`src/rtl/mini_car_planner_if.sv`:
```
// ---------------------------------------------------------------------------
// mini_car_planner_if
// Groups the sensor inputs and the planner outputs of mini_car_planner.
//   enable   : run request (level, synchronous)
//   track    : 4 line sensors, 1 = line seen, bit3 = leftmost
//   obstacle : asynchronous obstacle detector, 1 = obstacle ahead
//   Action   : registered action code for the motor-action driver
//   state    : current planner state (IDLE=0 .. LOST=5)
//   busy     : high during the stop/retreat/spin sequence
//   fault    : sticky lost-line flag
// master = sensor/host side, slave = planner side.
// ---------------------------------------------------------------------------
interface mini_car_planner_if;
   logic       enable;
   logic [3:0] track;
   logic       obstacle;
   logic [3:0] Action;
   logic [2:0] state;
   logic       busy;
   logic       fault;

   modport master (
      output enable, track, obstacle,
      input  Action, state, busy, fault
   );

   modport slave (
      input  enable, track, obstacle,
      output Action, state, busy, fault
   );
endinterface

```
`src/rtl/mini_car_planner.sv`:
```
// ---------------------------------------------------------------------------
// mini_car_planner
// Line-following planner: decodes the line sensors into motor action codes,
// runs a timed stop/retreat/spin sequence when an obstacle is seen, searches
// using the last turn direction when the line is lost and raises a sticky
// fault if searching takes too long.
// Ports:
//   clk_in : system clock, all logic on its rising edge
//   rst_n  : asynchronous active-low reset
//   bus    : mini_car_planner_if.slave (enable, track, obstacle in;
//            Action, state, busy, fault out)
// Parameters:
//   TICK_DIV   : clk_in cycles per 1 ms tick
//   STOP_MS    : ms held in STOP before retreating
//   RETREAT_MS : ms spent retreating (BACK)
//   SPIN_MS    : ms spent spinning (SPIN)
//   LOST_MS    : ms of searching before a fault is declared
// ---------------------------------------------------------------------------
module mini_car_planner #(
   parameter int unsigned TICK_DIV   = 100000,
   parameter int unsigned STOP_MS    = 100,
   parameter int unsigned RETREAT_MS = 300,
   parameter int unsigned SPIN_MS    = 400,
   parameter int unsigned LOST_MS    = 1000
) (
   input logic              clk_in,
   input logic              rst_n,
   mini_car_planner_if.slave bus
);

   localparam logic [3:0] ACT_SLOW    = 4'h1;
   localparam logic [3:0] ACT_NORM    = 4'h2;
   localparam logic [3:0] ACT_FAST    = 4'h3;
   localparam logic [3:0] ACT_TURN_L  = 4'h4;
   localparam logic [3:0] ACT_TURN_R  = 4'h5;
   localparam logic [3:0] ACT_STURN_L = 4'h6;
   localparam logic [3:0] ACT_STURN_R = 4'h7;
   localparam logic [3:0] ACT_REV_L   = 4'h8;
   localparam logic [3:0] ACT_RETREAT = 4'hA;
   localparam logic [3:0] ACT_STOP    = 4'hF;

   localparam int unsigned PW = (TICK_DIV > 1) ? $clog2(TICK_DIV) : 1;
   localparam int unsigned MAX_AB = (STOP_MS > RETREAT_MS) ? STOP_MS : RETREAT_MS;
   localparam int unsigned MAX_CD = (SPIN_MS > LOST_MS) ? SPIN_MS : LOST_MS;
   localparam int unsigned MS_MAX = (MAX_AB > MAX_CD) ? MAX_AB : MAX_CD;
   localparam int unsigned MW = $clog2(MS_MAX + 1);

   typedef enum logic [2:0] {
      IDLE  = 3'd0,
      TRACK = 3'd1,
      STOP  = 3'd2,
      BACK  = 3'd3,
      SPIN  = 3'd4,
      LOST  = 3'd5
   } state_t;

   typedef enum logic [1:0] {
      TURN_NONE = 2'd0,
      TURN_L    = 2'd1,
      TURN_R    = 2'd2
   } turn_t;

   state_t          st;
   turn_t           last_turn;
   logic [3:0]      action_q;
   logic            busy_q;
   logic            fault_q;
   logic            obs_meta;
   logic            obs_s;
   logic [PW-1:0]   presc;
   logic [MW-1:0]   ms_cnt;
   logic            tick;
   logic            stop_done;
   logic            back_done;
   logic            spin_done;
   logic            lost_done;
   logic [3:0]      track_code;

   // Sensor pattern to action code; 0000 never reaches this (handled as LOST).
   function automatic logic [3:0] decode(input logic [3:0] t);
      logic [3:0] code;
      case (t)
         4'b0110:          code = ACT_FAST;
         4'b0100:          code = ACT_TURN_L;
         4'b0010:          code = ACT_TURN_R;
         4'b1000, 4'b1100: code = ACT_STURN_L;
         4'b0001, 4'b0011: code = ACT_STURN_R;
         4'b1111:          code = ACT_NORM;
         default:          code = ACT_SLOW;
      endcase
      return code;
   endfunction

   assign track_code = decode(bus.track);
   assign tick       = (presc == PW'(TICK_DIV - 1));

   // A timed state exits on the tick that brings the ms counter to N.
   assign stop_done = tick && (ms_cnt == MW'(STOP_MS - 1));
   assign back_done = tick && (ms_cnt == MW'(RETREAT_MS - 1));
   assign spin_done = tick && (ms_cnt == MW'(SPIN_MS - 1));
   assign lost_done = tick && (ms_cnt == MW'(LOST_MS - 1));

   always_ff @(posedge clk_in or negedge rst_n) begin
      if (!rst_n) begin
         obs_meta <= 1'b0;
         obs_s    <= 1'b0;
      end else begin
         obs_meta <= bus.obstacle;
         obs_s    <= obs_meta;
      end
   end

   // Every state entry below also clears presc/ms_cnt; those later
   // non-blocking writes override the free-running update at the top.
   always_ff @(posedge clk_in or negedge rst_n) begin
      if (!rst_n) begin
         st        <= IDLE;
         action_q  <= ACT_STOP;
         busy_q    <= 1'b0;
         fault_q   <= 1'b0;
         last_turn <= TURN_NONE;
         presc     <= '0;
         ms_cnt    <= '0;
      end else begin
         presc  <= tick ? '0 : presc + PW'(1);
         ms_cnt <= tick ? ms_cnt + MW'(1) : ms_cnt;

         if (!bus.enable) begin
            st       <= IDLE;
            action_q <= ACT_STOP;
            busy_q   <= 1'b0;
            fault_q  <= 1'b0;
            presc    <= '0;
            ms_cnt   <= '0;
         end else begin
            case (st)
               IDLE: begin
                  action_q <= ACT_STOP;
                  if (!fault_q) begin
                     st     <= TRACK;
                     presc  <= '0;
                     ms_cnt <= '0;
                  end
               end

               TRACK: begin
                  if (obs_s) begin
                     st       <= STOP;
                     action_q <= ACT_STOP;
                     busy_q   <= 1'b1;
                     presc    <= '0;
                     ms_cnt   <= '0;
                  end else if (bus.track == '0) begin
                     st     <= LOST;
                     presc  <= '0;
                     ms_cnt <= '0;
                     case (last_turn)
                        TURN_L:  action_q <= ACT_STURN_L;
                        TURN_R:  action_q <= ACT_STURN_R;
                        default: action_q <= ACT_SLOW;
                     endcase
                  end else begin
                     action_q <= track_code;
                     if (track_code == ACT_TURN_L || track_code == ACT_STURN_L)
                        last_turn <= TURN_L;
                     else if (track_code == ACT_TURN_R || track_code == ACT_STURN_R)
                        last_turn <= TURN_R;
                  end
               end

               STOP: begin
                  if (stop_done) begin
                     st       <= BACK;
                     action_q <= ACT_RETREAT;
                     presc    <= '0;
                     ms_cnt   <= '0;
                  end
               end

               BACK: begin
                  if (back_done) begin
                     st       <= SPIN;
                     action_q <= ACT_REV_L;
                     presc    <= '0;
                     ms_cnt   <= '0;
                  end
               end

               SPIN: begin
                  if (spin_done) begin
                     st     <= TRACK;
                     busy_q <= 1'b0;
                     presc  <= '0;
                     ms_cnt <= '0;
                  end
               end

               LOST: begin
                  if (obs_s) begin
                     st       <= STOP;
                     action_q <= ACT_STOP;
                     busy_q   <= 1'b1;
                     presc    <= '0;
                     ms_cnt   <= '0;
                  end else if (bus.track != '0) begin
                     st     <= TRACK;
                     presc  <= '0;
                     ms_cnt <= '0;
                  end else if (lost_done) begin
                     st       <= IDLE;
                     action_q <= ACT_STOP;
                     fault_q  <= 1'b1;
                     presc    <= '0;
                     ms_cnt   <= '0;
                  end
               end

               default: begin
                  st       <= IDLE;
                  action_q <= ACT_STOP;
                  busy_q   <= 1'b0;
                  presc    <= '0;
                  ms_cnt   <= '0;
               end
            endcase
         end
      end
   end

   assign bus.Action = action_q;
   assign bus.state  = st;
   assign bus.busy   = busy_q;
   assign bus.fault  = fault_q;

endmodule

```
`src/flat_wrapper.sv`:
```
// flat-port wrapper written by rule: the top's interface ports become plain ports
module mini_car_planner_flat 
#(
   parameter int unsigned TICK_DIV   = 100000,
   parameter int unsigned STOP_MS    = 100,
   parameter int unsigned RETREAT_MS = 300,
   parameter int unsigned SPIN_MS    = 400,
   parameter int unsigned LOST_MS    = 1000
)
  (clk_in, rst_n, bus_enable, bus_track, bus_obstacle, bus_Action, bus_state, bus_busy, bus_fault);
  mini_car_planner_if bus_i ();
  input logic clk_in;
  input logic rst_n;
  input wire logic [$bits(bus_i.enable)-1:0] bus_enable;
  input wire logic [$bits(bus_i.track)-1:0] bus_track;
  input wire logic [$bits(bus_i.obstacle)-1:0] bus_obstacle;
  output wire logic [$bits(bus_i.Action)-1:0] bus_Action;
  output wire logic [$bits(bus_i.state)-1:0] bus_state;
  output wire logic [$bits(bus_i.busy)-1:0] bus_busy;
  output wire logic [$bits(bus_i.fault)-1:0] bus_fault;
  assign bus_i.enable = bus_enable;
  assign bus_i.track = bus_track;
  assign bus_i.obstacle = bus_obstacle;
  assign bus_Action = bus_i.Action;
  assign bus_state = bus_i.state;
  assign bus_busy = bus_i.busy;
  assign bus_fault = bus_i.fault;
  mini_car_planner #(.TICK_DIV(TICK_DIV), .STOP_MS(STOP_MS), .RETREAT_MS(RETREAT_MS), .SPIN_MS(SPIN_MS), .LOST_MS(LOST_MS)) u_core (.clk_in(clk_in), .rst_n(rst_n), .bus(bus_i));
endmodule
```
`config.mk`:
```
export PLATFORM = asap7
export DESIGN_NAME = mini_car_planner_flat
export DESIGN_NICKNAME = d
export VERILOG_FILES = /design/src/rtl/mini_car_planner_if.sv /design/src/rtl/mini_car_planner.sv /design/src/flat_wrapper.sv
export SDC_FILE = /design/constraint.sdc
export NUM_CORES = 1
export LEC_CHECK = 0
export ABC_CLOCK_PERIOD_IN_PS = 348
export BUFFER_PORTS_ARGS = -buffer_cell BUFx2_ASAP7_75t_R
export CORE_MARGIN = 2.5
export CORE_UTILIZATION = 45
export CORNER = TC
export CTS_BUF_LIST = BUFx16f_ASAP7_75t_R
export CTS_CLUSTER_SIZE = 30
export DETAILED_ROUTE_END_ITERATION = 7
export GPL_ROUTABILITY_DRIVEN = 1
export PLACE_DENSITY = 0.68
export SLEW_MARGIN = 25
export SYNTH_ARGS = -nofsm -noshare
export SYNTH_HDL_FRONTEND = slang
export SYNTH_SLANG_ARGS = --single-unit
```
`constraint.sdc`:
```
# times in ps, capacitances in fF
create_clock -name clk_in -period 348 [get_ports clk_in]
set_input_delay 34.8 -clock clk_in [delete_from_list [all_inputs] [get_ports clk_in]]
set_output_delay 34.8 -clock clk_in [all_outputs]
set_load 0.5 [all_outputs]
```
Yosys cells after proc, flatten, opt, wreduce, memory -nomap -nowiden --
Memory sizes are Yosys's and may differ from the RTL's. Cells that the tools add are included.
Storage, ports and cells: RAM bits 0, memories 1, input bits 8, bits in registers 40, latch bits 0, memory bits (read-only) 48
Memory list:
- (name not given) | words 16, bits a word 3, rd ports 1, clocked after memory_dff 0, write ports 0, RTL line mini_car_planner.sv:82 | case (t)
Operators by class: multiplexer cells 56, reduce and logical (&&, ||, !) cells 17, multipliers 0, bitwise logic cells 2, shift operators 0, add/sub/neg operators 2, equal/unequal tests 31, order comparisons 0, divide/modulo/power cells 0
Operators with widths (count):
- 17-bit 2-to-1 mux | 11
- 10-bit 2-to-1 mux | 11
- 17-bit one-hot mux with 6 select lines | 1
- 10-bit one-hot mux with 6 select lines | 1
- 4-bit 2-to-1 mux | 8
- 3-bit 2-to-1 mux | 10
- 10-bit by 9-bit equality test with 1-bit output, second input constant | 2
- 4-bit one-hot mux with 5 select lines | 1
- 3-bit one-hot mux with 6 select lines | 1
- 17-bit by 1-bit adder with 17-bit output, second input constant | 1
- 17-bit equality test, second input constant | 1
- 4-bit by 3-bit equality test with 1-bit output, second input constant | 4
- 3-bit by 2-bit inequality test with 1-bit output, second input constant | 4
- 10-bit by 1-bit adder with 10-bit output, second input constant | 1
- 10-bit equality test, second input constant | 1
- 10-bit by 7-bit equality test with 1-bit output, second input constant | 1
- 5-bit AND reduction | 2
- 1-bit 2-to-1 mux | 8
- 2-bit inequality test, second input constant | 4
- 4-bit by 2-bit inequality test with 1-bit output, second input constant | 2
- 3-bit by 2-bit equality test with 1-bit output, second input constant | 2
- 3-bit equality test, second input constant | 2
- 3-bit one-hot mux with 2 select lines | 1
- 6-bit AND reduction | 1
- other kinds (20) | 27

Depth between registers and ports, before layout --
Gate-level depths: netlist of run 1.
depth in word-level cells 7, mapped depth 8, depth with buffers taken out 6

Worst setup path before layout of run 1 --
No wires, ideal clock.
kind register to register, start register u_core.presc[1], end register u_core.presc[16], stages on the path, launching flop included 7, slack -10.0 ps, data arrival time 339.3 ps, library setup time 18.8 ps, path through DFFASRHQNx1 OR5x1 OR5x1 OR4x1 OR3x1 XOR2x2 AND2x2
On the way: longest elaborated chain between the ends 7
Ends and longest elaborated chain:
- from (decl) | RTL line mini_car_planner.sv:70 | logic [PW-1:0] presc;
- from (signal assigned) | RTL line mini_car_planner.sv:125 | presc <= tick ? '0 : presc + PW'(1);
- 17-bit by 1-bit adder with 17-bit output or 17-bit equality test (tied branches) | RTL line mini_car_planner.sv:125, mini_car_planner.sv:95
- 17-bit 2-to-1 mux or 1-bit logical AND (tied branches) | RTL line mini_car_planner.sv:125, mini_car_planner.sv:101
- 17-bit 2-to-1 mux | RTL line mini_car_planner.sv:209 | end else if (lost_done) begin
- 17-bit 2-to-1 mux | RTL line mini_car_planner.sv:205 | end else if (bus.track != '0) begin
- 17-bit 2-to-1 mux | RTL line mini_car_planner.sv:199 | if (obs_s) begin
- 17-bit one-hot mux with 6 select lines * | RTL line mini_car_planner.sv:136 | case (st)
- 17-bit 2-to-1 mux * | RTL line mini_car_planner.sv:128 | if (!bus.enable) begin
Mark *: on every way between the ends. The rest lies on a longest branch, timed or not. A chain may end at the register's enable or synchronous reset.

Final worst setup path of run 1 --
start register u_core.presc[4], end register u_core.ms_cnt[9]
On the way: longest elaborated chain between the ends 7
Ends and longest elaborated chain:
- 17-bit equality test * | RTL line mini_car_planner.sv:95 | assign tick = (presc == PW'(TICK_DIV - 1));
- 10-bit 2-to-1 mux or 1-bit logical AND (tied branches) | RTL line mini_car_planner.sv:126, mini_car_planner.sv:101
- 10-bit 2-to-1 mux | RTL line mini_car_planner.sv:209
- 10-bit 2-to-1 mux | RTL line mini_car_planner.sv:205
- 10-bit 2-to-1 mux | RTL line mini_car_planner.sv:199
- 10-bit one-hot mux with 6 select lines * | RTL line mini_car_planner.sv:136
- 10-bit 2-to-1 mux * | RTL line mini_car_planner.sv:128
- to (signal assigned) | RTL line mini_car_planner.sv:126 | ms_cnt <= tick ? ms_cnt + MW'(1) : ms_cnt;
- to (decl) | RTL line mini_car_planner.sv:71 | logic [MW-1:0] ms_cnt;
Marks and branches as above.

==> impl_metrics.py, run 1 <==
metrics = {
    "global_routing": {
        "grt.total_usage": 0.0426,
        "grt_pass1_vias": 2397,
        "grt-ovfl-total": 0,
        "grt_pass1_wl_mm": 1.13,
        "grt_max_degree": 41,
    },
    "place": {
        "pre_cts_ws_ps": 10.6,
        "place_inst": 392,
        "dpl.hpwl_um": 523,
        "placed_cell_area_um2": 42.6,
        "portBuffers": 16,
        "routabilityCongestion": 0.563,
    },
    "synthesis": {
        "syn_area_per_cell_um2": 0.139,
        "synthAdderAreaFrac": 0,
        "synth_compound_area_frac": 0.175,
        "ys_types": 34,
        "yosys.area_share.simple": 0.318,
        "ys_ff_latch": 40,
        "synth_area_um2": 37.3,
        "synth_comb_area_leader": "simple AND/OR/NAND/NOR gates",
        "synth_seq_area_share": 0.406,
        "yosys_warnings": 1,
        "yosysTopAreaCellShare": 0.406,
        "synthCells": 268,
        "synth_xor_area_frac": 0.0473,
        "synth.area.top_cells": "DFFASRHQNx1 (41%), AND3x1 (6.8%), NAND2x1 (5.6%)",
        "synth_top_area_cell": "DFFASRHQNx1",
    },
    "critical_path": {
        "worstPathRequired_ps": 371,
        "r2r_setup_slack_ps": 11,
        "cp_data_arrival_time_ps": 360,
        "crit_fanout": 11,
        "end_kind": "flop",
        "start_kind": "flop",
        "worstSetupPathType": "reg2reg",
    },
    "finish": {
        "final_layout_size_suffix_gt1_frac": 0.291,
        "fin_util": 0.571,
        "fin_area_um2": 44.5,
        "nNetsFinal": 344,
        "n_antenna_cell": 0,
        "final_cell_mix": "DFFASRHQNx1 (40), TIEHIx1 (40), AND3x1 (29), NAND2x1 (24), BUFx3 (20)",
        "area_growth_pct": 19.3,
        "finalNonFillerCells": 401,
    },
    "route": {
        "highest_layer": "M5",
        "drtAntennaViolNets": 0,
        "first_pass_iters": 4,
        "drt_iter0_markers": 73,
        "drc_errors": 0,
        "avgViaCountPerCell": 6.62,
        "wl_m3_um": 326,
        "vias": 2655,
        "wire_per_inst_um": 1.70,
        "finalWirelength_um": 681,
        "wl_m2_um": 280,
        "routed-wl-m4_um": 56,
    },
    "sta": {
        "max_freq_mhz": 2970,
        "tns_ps": 0,
        "holdWs_ps": 12.8,
        "rsz0062_at_grt": "false",
        "finClkSkew_ps": 2.89,
        "worstMarginPinSlew_ps": 191,
        "fin_ws_ps": 10.9,
        "hold_viol_final": 0,
        "setup_viol": 0,
        "min_period_ps": 337,
        "finalCritPeriodShare": 0.969,
        "slew_violations": 0,
        "relSlewSlack": 0.404,
    },
    "status": {
        "status": "finished, final reports clean",
    },
    "power": {
        "report.power.total_mw": 0.449,
        "power.density_mw_per_mm2": 10100,
        "vdd_drop_max_mv": 3.42,
        "p_leak_nw": 34.6,
    },
    "clock_tree": {
        "cts_tree": "built",
        "path_clk_slew_ps": 12,
        "insertion_delay_ps": 41,
        "cts_htree_levels": 2,
        "clockBufferDepth": 2,
        "numCtsBuffers": 5,
        "cts_sinks": 40,
        "ctsRootBufferMaster": "BUFx16f",
    },
    "floorplan": {
        "core-area_um2": 77.9,
        "rows": 32,
        "chipHeight_um": 14.1,
        "io_pins": 17,
        "start_util": 0.479,
        "die_width_um": 14.1,
        "die_area_um2": 199,
    },
    "job": {
        "maxCapViolations": 0,
    },
    "worst_hold_path": {
        "hold_path_class": "in2reg",
    },
}
-- power breakdown --
part	switching [mW]	leakage [nW]	internal (mW)
Clock	0.0546	2.71	0.101
Sequential	0.00937	6.07	0.104
Combinational	0.0998	25.8	0.0794
-- flip-flops by register name, summed over array words and instances (netlist names) --
register           flops
u_core.obs_s           1
u_core.bus.Action      4
u_core.last_turn       2
u_core.ms_cnt         10
u_core.obs_meta        1
u_core.presc          17
u_core.bus.busy        1
u_core.bus.state       3
u_core.bus.fault       1
-- layer usage --
layer,up-vias,track usage
M1,1040,-
M2,1454,0.100
M3,147,0.0811
M4,14,0.0146
M5,0,0.0112
M6,0,0
M7,-,0
-- final timing paths --
| check | to | startpoint | cells after the start |
|---|---|---|---|
| max | u_core.ms_cnt[9] | u_core.presc[4] | 6 |
| min in group asynchronous | u_core.last_turn[1] | rst_n | 1 |
| max reg2reg | u_core.ms_cnt[9] | u_core.presc[4] | 6 |
| min | u_core.obs_meta | bus_obstacle | 2 |
| min reg2reg | u_core.obs_s | u_core.obs_meta | 1 |
| max in group asynchronous | u_core.bus.Action[1] | rst_n | 1 |
-- logic make-up (layout without fill, tap and decap cells) --
| family | count (synthesis) | after routing |
|---|---|---|
| xor gates and xnor gates | 11 | 11 |
| and+or+nand+nor | 128 | 128 |
| other | 1 | 40 |
| buffers and inverters | 33 | 63 |
| DFF | 40 | 40 |
| AOI/OAI and AO/OA | 55 | 55 |
-- area by class of cell --
class,instances,area (µm²)
Inverter,18,0.787
Tie cell,40,1.75
Tap cell,64,1.87
Fill cell,423,33.4
Timing Repair Buffer,37,2.99
Clock inverter,3,0.175
Clock buffer,5,1.60
Sequential cell,40,15.2
Multi-Input combinational cell,194,20.2
-- synthesized netlist by cell type, drive strengths merged --
master	instances
OA21	13
AO21	11
AND3	29
AO31	1
AOI21	3
DFFASRHQN	40
AND5	4
NAND2	24
TIEHI	1
AO32	2
OR5	4
AND4	3
OA31	2
OR2	12
BUF	15
NAND3	2
INV	18
NOR3	1
OAI21	14
AOI221	1
AO221	2
AOI211	1
AO22	1
XOR2	7
OA211	2
XNOR2	4
AOI22	1
OR3	15
AND2	11
OAI22	1
NOR2	11
OR4	12
-- repair_timing --
action / 4_1_cts / 5_1_grt
endpoints found under the hold margin: 1 / 0
hold buffers: 1 / 0
resized for setup: 0 / 1
endpoints found under the setup margin: 0 / 1
setup buffers: 0 / 0
-- critical path, stage by stage, from the launching register on --
cell,delay [ps]
DFFASRHQNx1,61
OR5x1,54
OR4x1,63
OR5x1,60
OR2x2,29
XOR2x2,33
AND2x2,19
Note: power is estimated with default switching activity, not from simulation.
==> run 2, diff against run 1 <==
Settings changed: ABC_CLOCK_PERIOD_IN_PS 348 to 350, CORE_ASPECT_RATIO from default to 0.8, PLACE_DENSITY 0.68 to 0.66.
Clock period 348 ps to 350 ps, I/O delays scaled along.
==> impl_metrics.py, run 2 (same netlist as run 1, synthesis figures left out) <==
metrics = {
    "place": {
        "placed_cell_area_um2": 42.5,
        "routabilityCongestion": 0.542,
        "portBuffers": 16,
        "pre_cts_ws_ps": 11.8,
        "dpl.hpwl_um": 530,
    },
    "critical_path": {
        "worstSetupPathType": "reg2reg",
        "crit_fanout": 8,
        "worstPathRequired_ps": 372,
        "cp_data_arrival_time_ps": 364,
        "end_kind": "flop",
        "start_kind": "flop",
    },
    "route": {
        "avgViaCountPerCell": 6.77,
        "drtAntennaViolNets": 0,
        "first_pass_iters": 3,
        "finalWirelength_um": 699,
        "vias": 2669,
        "wire_per_inst_um": 1.77,
        "drt_iter0_markers": 60,
        "drc_errors": 0,
    },
    "global_routing": {
        "use_m3": 0.0779,
        "grt_pass1_wl_mm": 1.17,
        "grt.total_usage": 0.0434,
        "grt.busiest_layer": "M2",
        "grt_pass1_vias": 2428,
        "use_m2": 0.108,
        "grt-ovfl-total": 0,
        "grt_max_degree": 26,
        "use_m4": 0.0144,
    },
    "clock_tree": {
        "path_clk_slew_ps": 12,
        "insertion_delay_ps": 41,
        "cts_htree_levels": 2,
        "post-cts-setup-buffers": 0,
        "clockBufferDepth": 2,
        "cts_tree": "built",
        "ctsRootBufferMaster": "BUFx16f",
        "cts_sinks": 40,
        "numCtsBuffers": 5,
    },
    "finish": {
        "area_growth_pct": 18.7,
        "fin_area_um2": 44.3,
        "n_fill_cell": 419,
        "nNetsFinal": 344,
        "final_cell_mix": "DFFASRHQNx1 (40), TIEHIx1 (40), AND3x1 (29), NAND2x1 (24)",
        "final_layout_size_suffix_gt1_frac": 0.286,
        "largest_reg_flops": 17,
        "largest-register": "u_core.presc",
        "n_antenna_cell": 0,
    },
    "worst_hold_path": {
        "hold_path_class": "in2async",
    },
    "sta": {
        "max_freq_mhz": 2920,
        "relSlewSlack": 0.751,
        "fin_ws_ps": 7.91,
        "finalCritPeriodShare": 0.977,
        "slew_violations": 0,
        "hold_viol_final": 0,
        "finClkSkew_ps": 3.41,
        "worstMarginPinSlew_ps": 79.5,
        "min_period_ps": 342,
        "tns_ps": 0,
        "setup_viol": 0,
        "rsz0062_at_grt": "false",
    },
    "job": {
        "maxCapViolations": 0,
    },
    "power": {
        "power.density_mw_per_mm2": 9990,
        "vdd_drop_max_mv": 3.63,
        "report.power.total_mw": 0.442,
        "p_leak_nw": 34.7,
    },
    "floorplan": {
        "die_area_um2": 200,
        "chipHeight_um": 13.1,
        "io_pins": 17,
        "core-area_um2": 79.1,
        "die_width_um": 15.2,
        "start_util": 0.472,
        "rows": 29,
    },
    "status": {
        "status": "finished, final reports clean",
    },
}
## run 2: cell types whose count changed in the layout (fill, tap and decap cells not counted)
cell	previous run	this run
INVx3	1	0
OR4x1	11	12
BUFx6f	0	1
OR4x2	1	0
BUFx3	20	19
## run 2: worst paths after layout
check                                start                to  slack (ps)  cells after the start
setup / recovery           u_core.presc[9]  u_core.ms_cnt[9]           8                      6
hold / removal                       rst_n   u_core.presc[7]           1                      1
setup reg to reg           u_core.presc[9]  u_core.ms_cnt[9]           8                      6
hold reg to reg            u_core.obs_meta      u_core.obs_s          47                      1
max in group asynchronous            rst_n   u_core.bus.busy         263                      2
min in group clk_in           bus_obstacle   u_core.obs_meta          15                      2
## run 2: report_power, final
| part | switching (mW) | leakage [nW] | internal (mW) | total, mW |
|---|---|---|---|---|
| Clock | 0.0516 | 2.63 | 0.0997 | 0.151 |
| Sequential | 0.00797 | 6.07 | 0.104 | 0.111 |
| Combinational | 0.102 | 25.9 | 0.0771 | 0.180 |
## run 2: final cells by class
| class | count | area (µm²) | share of cell area |
|---|---|---|---|
| multi-input cells | 194 | 20.1 | 0.455 |
| flip-flops and latches | 40 | 15.2 | 0.342 |
| repair buffers | 37 | 3.05 | 0.0688 |
| tie cells | 40 | 1.75 | 0.0395 |
| well taps | 58 | 1.69 | 0.0382 |
| clock buffers | 5 | 1.60 | 0.0362 |
| inverters | 18 | 0.787 | 0.0178 |
| clock inverters | 2 | 0.102 | 0.00230 |
## run 2: what timing repair did
item,in CTS,in global routing
hold buffers,1,0
hold endpoints to repair,1,0
resized for setup,0,0
setup endpoints to repair,0,0
## run 2: stage by stage
step | hold slack, ps | utilization | instances
4_1_cts | 3.47 | 0.560 | 394
5_1_grt | 4.07 | 0.560 | 394
6_report | 0.980 | 0.560 | 394
2_1_floorplan | 8.33 | - | 307
3_3_place_gp | 40.6 | 0.538 | 386
3_5_place_dp | 40.8 | 0.538 | 386
## run 2: layer usage
metal / part of all wire / routed length (µm) / vias up
M2: 0.43 / 298 / 1474
M5: 0.026 / 18 / 0
M4: 0.082 / 57 / 17
M3: 0.46 / 325 / 139
M6: 0 / 0 / 0
M7: 0 / 0 / -
M1: - / - / 1039
## run 2: critical path, stage by stage (launching register included)
cell and delay (ps):
DFFASRHQNx1 69, OR4x1 50, OR4x1 63, OR5x1 60
OR2x2 29, XOR2x2 33, AND2x2 19
